**src/rtl/fifo_wr_arbiter.sv**
```systemverilog
`timescale 1ns/1ps
`default_nettype none
// +----------------------------------------------------------------------+
// | fifo_wr_arbiter : round-robin burst arbiter for a FIFO write port     |
// | Revision 1.0                                                          |
// +----------------------------------------------------------------------+
module fifo_wr_arbiter #(
  parameter int DATA_WIDTH = 8,
  parameter int NUM_REQ    = 4,
  parameter int MAX_BURST  = 4
) (
  input  logic                          wr_clk,
  input  logic                          rst,
  input  logic [NUM_REQ-1:0]            req,
  input  logic [NUM_REQ*DATA_WIDTH-1:0] req_data,
  output logic [NUM_REQ-1:0]            ack,
  output logic [NUM_REQ-1:0]            gnt,
  input  logic                          full,
  output logic                          write,
  output logic [DATA_WIDTH-1:0]         wdata,
  output logic                          busy
);

  localparam int PTR_W  = $clog2(NUM_REQ);
  localparam int BCNT_W = $clog2(MAX_BURST) + 1;
  localparam logic [BCNT_W-1:0] BCNT_LAST = BCNT_W'(MAX_BURST - 1);
  localparam logic [PTR_W-1:0]  PTR_LAST  = PTR_W'(NUM_REQ - 1);

  typedef enum logic [0:0] {
    S_IDLE  = 1'b0,
    S_GRANT = 1'b1
  } state_t;

  state_t              state_q;
  logic [NUM_REQ-1:0]  gnt_q;
  logic [PTR_W-1:0]    ptr_q;
  logic [BCNT_W-1:0]   bcnt_q;
  logic                busy_q;

  logic [NUM_REQ-1:0]  win_oh_d;
  logic [PTR_W-1:0]    own_idx_d;
  logic [PTR_W-1:0]    ptr_rel_d;
  logic                release_d;

  // Rotating-priority search: first asserted request at ptr, ptr+1, ... (mod NUM_REQ).
  always_comb begin
    logic             found;
    logic [PTR_W:0]   sum;
    logic [PTR_W-1:0] cand;
    win_oh_d = '0;
    found    = 1'b0;
    sum      = '0;
    cand     = '0;
    for (int off = 0; off < NUM_REQ; off++) begin
      sum = {1'b0, ptr_q} + (PTR_W+1)'(off);
      if (sum >= (PTR_W+1)'(NUM_REQ)) begin
        sum = sum - (PTR_W+1)'(NUM_REQ);
      end
      cand = sum[PTR_W-1:0];
      if (!found && req[cand]) begin
        win_oh_d[cand] = 1'b1;
        found          = 1'b1;
      end
    end
  end

  always_comb begin
    own_idx_d = '0;
    for (int i = 0; i < NUM_REQ; i++) begin
      if (gnt_q[i]) begin
        own_idx_d = PTR_W'(i);
      end
    end
  end

  assign ptr_rel_d = (own_idx_d == PTR_LAST) ? '0 : own_idx_d + PTR_W'(1);

  // Only the owner can be acked; reset and full both block the write the same cycle.
  assign ack   = gnt_q & req & {NUM_REQ{~full & ~rst}};
  assign write = |ack;

  always_comb begin
    wdata = '0;
    for (int i = 0; i < NUM_REQ; i++) begin
      if (ack[i]) begin
        wdata = wdata | req_data[i*DATA_WIDTH +: DATA_WIDTH];
      end
    end
  end

  // Burst ends on the last allowed word or when the owner withdraws its request.
  assign release_d = !req[own_idx_d] || (write && (bcnt_q == BCNT_LAST));

  always_ff @(posedge wr_clk) begin
    if (rst) begin
      state_q <= S_IDLE;
      gnt_q   <= '0;
      ptr_q   <= '0;
      bcnt_q  <= '0;
      busy_q  <= 1'b0;
    end else begin
      case (state_q)
        S_IDLE: begin
          if (|req && !full) begin
            state_q <= S_GRANT;
            gnt_q   <= win_oh_d;
            bcnt_q  <= '0;
            busy_q  <= 1'b1;
          end
        end
        S_GRANT: begin
          if (release_d) begin
            state_q <= S_IDLE;
            gnt_q   <= '0;
            ptr_q   <= ptr_rel_d;
            bcnt_q  <= '0;
            busy_q  <= 1'b0;
          end else if (write) begin
            bcnt_q  <= bcnt_q + BCNT_W'(1);
          end
        end
        default: begin
          state_q <= S_IDLE;
          gnt_q   <= '0;
          busy_q  <= 1'b0;
        end
      endcase
    end
  end

  assign gnt  = gnt_q;
  assign busy = busy_q;

endmodule
`default_nettype wire
```
**config.mk**
```make
export PLATFORM = asap7
export DESIGN_NAME = fifo_wr_arbiter
export DESIGN_NICKNAME = d
export VERILOG_FILES = /design/src/rtl/fifo_wr_arbiter.sv
export SDC_FILE = /design/constraint.sdc
export NUM_CORES = 1
export LEC_CHECK = 0
export ABC_AREA = 1
export BUFFER_PORTS_ARGS = -buffer_cell BUFx2_ASAP7_75t_R
export CAP_MARGIN = 20
export CORE_UTILIZATION = 25
export CORNER = TC
export DETAILED_ROUTE_END_ITERATION = 12
export PLACE_DENSITY = 0.51
export SLEW_MARGIN = 20
export SYNTH_ARGS = -nofsm -noshare
export SYNTH_HDL_FRONTEND = slang
export SYNTH_SLANG_ARGS = --single-unit
```
**constraint.sdc**
```tcl
# times in ps, capacitances in fF
create_clock -name wr_clk -period 220 [get_ports wr_clk]
set_input_delay 33 -clock wr_clk [delete_from_list [all_inputs] [get_ports wr_clk]]
set_output_delay 33 -clock wr_clk [all_outputs]
set_load 5 [all_outputs]
```
Word-level counts from Yosys, hierarchy flattened --
Cells that the tools add are included.
Storage, ports and cells: logic and storage cells 114, output and inout port bits 18, bits in registers 11
Operators by class: bitwise gates (word level) 12, add/sub/neg operators 9, magnitude comparators 13, reduce and logical (&&, ||, !) cells 20, multiplexer cells 50, eq/ne operators 5
Operator list (number):
- two-way mux 8 bit | 4
- two-way mux 4 bit | 6
- bitwise OR 8 bit | 3
- two-way mux 1 bit | 17
- < comparator 2 x 3 -> 1 bit (second input constant) | 5
- two-way mux 2 bit | 7
- bitwise OR 4 bit | 3
- binary-select mux 1 bit (select 2 bit) | 5
- >= comparator 3 bit (second input constant) | 3
- logical AND 1 bit | 9
- two-way mux 3 bit | 3
- bitwise AND 4 bit | 2
- demux 1 bit (select 2 bit) | 4
- >= comparator 2 x 1 -> 1 bit (second input constant) | 4
- case mux 4 bit (2 select lines) | 1
- OR reduction 4 bit | 2
- subtractor 2 x 1 -> 2 bit (second input constant) | 4
- adder 2 x 2 -> 3 bit (second input constant) | 2
- case mux 3 bit (2 select lines) | 1
- AND reduction 2 bit | 3
- logical NOT 1 bit | 5
- case mux 1 bit (2 select lines) | 2
- adder 2 x 1 -> 3 bit (second input constant) | 1
- adder 3 x 1 -> 3 bit (second input constant) | 1
- 10 further kinds | 12

Depth between registers and ports, before layout --
depth after elaboration 16, mapped depth 10, gate-level depth less buffers 10

Worst setup path before layout --
No wires, ideal clock.
kind flip-flop to output port, start register gnt_q[2] (netlist: gnt[2]), end output port wdata[0], cell stages (with the launch flop) 6, buffers on the path 0, arrival 241.6 ps, path slack -54.6 ps, cell sequence DFFHQNx1 INVx2 NAND2x2 NOR2x1 AO22x1 AO221x1
On the way: word-level cells in the longest chain between the ends 5
Ends and longest elaborated chain:
- start: declaration | RTL line 35 | logic [NUM_REQ-1:0] gnt_q;
- start signal: assignment | RTL line 106 | gnt_q <= win_oh_d;
- bitwise AND 4 bit * (2 in a row) | RTL line 79 | assign ack = gnt_q & req & {NUM_REQ{~full & ~rst}};
- via ack[2] | RTL line 16 | output logic [NUM_REQ-1:0] ack,
- two-way mux 8 bit * | RTL line 85 | if (ack[i]) begin
- bitwise OR 8 bit | RTL line 86 | wdata = wdata | req_data[i*DATA_WIDTH +: DATA_WIDTH];
- two-way mux 8 bit * | RTL line 85
- end: declaration | RTL line 20 | output logic [DATA_WIDTH-1:0] wdata,
Mark *: on every way through the listed nets, which the timed path passes. The rest lies on a longest branch.

Final worst setup path --
start register gnt_q[3] (netlist: gnt[3]), end output port wdata[3]
On the way: word-level cells in the longest chain between the ends 3
Ends and longest elaborated chain (RTL line):
- bitwise AND 4 bit (2 in a row) | 79
- two-way mux 8 bit | 85
Every way passes these cells.

==> results.md <==
- Primary FF master, synth: DFFHQNx1
- Fin. max-slew vios: 0
- Leakage: roughly 38 nW
- Setup TNS Final: -1020 ps
- Unrepaired setup endpoints after global routing: yes
- DRT Wirelength: between 500 and 600 um
- WP data required: roughly 190 ps
- Status: finished, violations left
- Critical-path top delay cell: DFFHQNx1
- Fmax: roughly 3500 MHz
- Max IR drop VDD: about 2.2 mV
- Antenna cell count: 0
- Post-Syn Nets: 210
- Post-CTS Hold Fix Bufs: 0
- Dpl cells: around 320
- Post-Synthesis Cell Area: approximately 20 um^2
- Clk buf depth: 2
- Via count: ~1.9k
- Crit end category: output port
- WS Path Type: flop to output port
- Largest stage delay on the critical path: roughly 70 ps
- CTS Root Cell: BUFx2
- Synth top area share: ~16%
- Die X: 10.9 um
- Initial DRC count: 40
- Multi-input gate area: around 16 um^2
- Global-route wire length before repair: between 800 and 900 um
- Die Span Y: ~11 um
- Fin crit share: 129%
- I/O Pins: 57
- Clock-pin slew on the worst setup and hold paths: 22 ps
- CTS tree: built
- Max-cap violations: 0
- Grt M4 use: roughly 1.1%
- Crit path DAT: ~250 ps
- Initial Utilization: 25.8%
- Minimum clock period: roughly 280 ps
- Distinct cells, synth: 25
- Most frequent cells in the layout: BUFx2 (45), BUFx3 (45), BUFx6f (23)
- FF+latch count, synth: 11
- Tightest Hold Check Type: input pin to flop
- Final WS setup: -62.9 ps
- DRC violations left: 0
- Synth warnings: 1
- Final hold violation count: 0
- Share of layout cells above drive strength 1: 59.6%
- CTS buffer count: 3
- Startpoint Class: flop
- Non-filler cells, final: about 340
- Final setup vio count: 23
- Total track usage: under 10%
- Grt M3 use: roughly a tenth
- Register area: around 3.2 um^2
- Clock sink total: 11
- DP HPWL: between 400 and 500 um
- Post-synth top area cell: DFFHQNx1
- Synth Instances: 171
- Post-synth ARST share: 0%
- Avg WL per Cell: 1.50 um
- Largest net degree at the start of global routing: 10
- IO Port Bufs: between 50 and 60
- CP delay by family, top: flip-flops
- Post-synthesis sequential area ratio: 16.2%
- Final net count: 320
- M2 Track Usage GR: 12.7%
- Syn-to-layout area delta: 66.7%
- Vias per cell: ~5.6
- Area contributors post-synth: DFFHQNx1 (16%), AOI21x1 (11%), OAI21x1 (10%)
- Clk_skew: roughly 2.3 ps
- Placement Setup Slack: -37.1 ps
- Htree depth: 1
- GRT Max-Usage Layer: M2
- Total global routing overflow: 0
- Routability cong.: slightly below 0.5
- CP cell instances: INVx6 > NAND2x2 > NOR2x2 > AO22x1 > AO221x2 > BUFx6f
- Worst-skew pair later-pin latency: approximately 41 ps
- Row count: 32
- Final ANT Viol Nets: 0
- Crit path max fanout: 8
- FILL cells: around 380
- Die area: 119 um^2
- Syn Area/Cell: between 0.1 and 0.15 um^2
- CP bufs+invs: 2
- Failing checks: setup timing
- Via count of the first global-routing pass: between 1.5k and 2k
- 1st-pass router iterations: 4
- PD cells: between 8000 and 9000 mW/mm^2
- Core Footprint: 76.5 um^2
- Slew of the pin with the lowest slew margin: around 56 ps
- Slew HR: 82.5%
==> state kept, by name, summed over array words and instances, names as in the netlist <==
register,flops
gnt,4
bcnt_q,3
busy,1
state_q,1
ptr_q,2
==> timing repair <==
| item | 4_1_cts | 5_1_grt |
|---|---|---|
| hold endpoints to repair | 0 | 0 |
| resized for setup | 50 | 10 |
| endpoints found under the setup margin | 23 | 26 |
| setup buffers | 14 | 6 |
| pin swaps | 37 | 21 |
| gates cloned | 0 | 0 |
==> cells in the mapped netlist, types with 2 or more instances <==
library cell and number:
OAI21x1 17, AOI21x1 19, INVx2 5, AND2x2 8
XOR2x2 2, NAND2x2 3, NAND2x1 19, AO221x1 8
BUFx6f 3, OA21x2 3, INVx1 16, NOR2x1 20
AND3x1 8, XNOR2x2 2, DFFHQNx1 11, NAND3x1 8
AO22x1 8, AO21x1 4
==> cells by family (layout without fill, tap and decap cells) <==
| group | count (synthesis) | count (layout) | share of synthesized area (%) |
|---|---|---|---|
| AO/OA/AOI/OAI | 59 | 59 | 35.8 |
| XOR/XNOR | 4 | 4 | 3.24 |
| AND/OR/NAND/NOR | 69 | 69 | 34.7 |
| flip-flops | 11 | 11 | 16.2 |
| buffers and inverters | 28 | 137 | 10.0 |
==> stage by stage <==
stage               area [um^2]  hold slack [ps]  total power [mW]  util (%)
floorplan                  20.4             45.9             0.175         -
global placement           29.0             81.8             0.215      37.9
detailed placement         29.0             82.6             0.214      37.9
CTS                        32.1             33.9             0.271      41.9
global route               33.0             34.3             0.287      43.1
finish                     33.0             33.8             0.278      43.1
==> layer usage <==
layer | wire length [um] | up-vias
M1 | - | 802
M2 | 225 | 1022
M3 | 232 | 99
M4 | 42 | 17
M5 | 15 | 0
M6 | 0 | 0
M7 | 0 | -
==> worst min-delay path: cells and delay by family <==
| family | cells | cell delay [ps] |
|---|---|---|
| buffers and inverters | 2 | 46 |
| AO/OA/AOI/OAI | 1 | 11 |
==> report_power, final <==
| part | internal, mW | switching (mW) | total [mW] |
|---|---|---|---|
| logic | 0.0786 | 0.0901 | 0.169 |
| clock network | 0.0184 | 0.0214 | 0.0398 |
| registers | 0.0656 | 0.00372 | 0.0693 |
| total | 0.163 | 0.115 | 0.278 |
==> path summary, 6_finish.rpt <==
kind / from / to / slack, ps / depth (start not counted)
hold / removal: rst / state_q / 34 / 3
setup reg to reg: gnt[1] / ptr_q[1] / -48 / 10
setup / recovery: gnt[3] / wdata[3] / -63 / 6
hold reg to reg: busy / busy / 82 / 3
==> final cells by class <==
class	count	share of cell area, %
multi-input cells	132	47.6
repair buffers	111	32.3
flip-flops and latches	11	9.73
well taps	64	5.66
inverters	22	3.80
clock buffers	4	0.885
No activity file was read; power rests on OpenSTA's default activity.
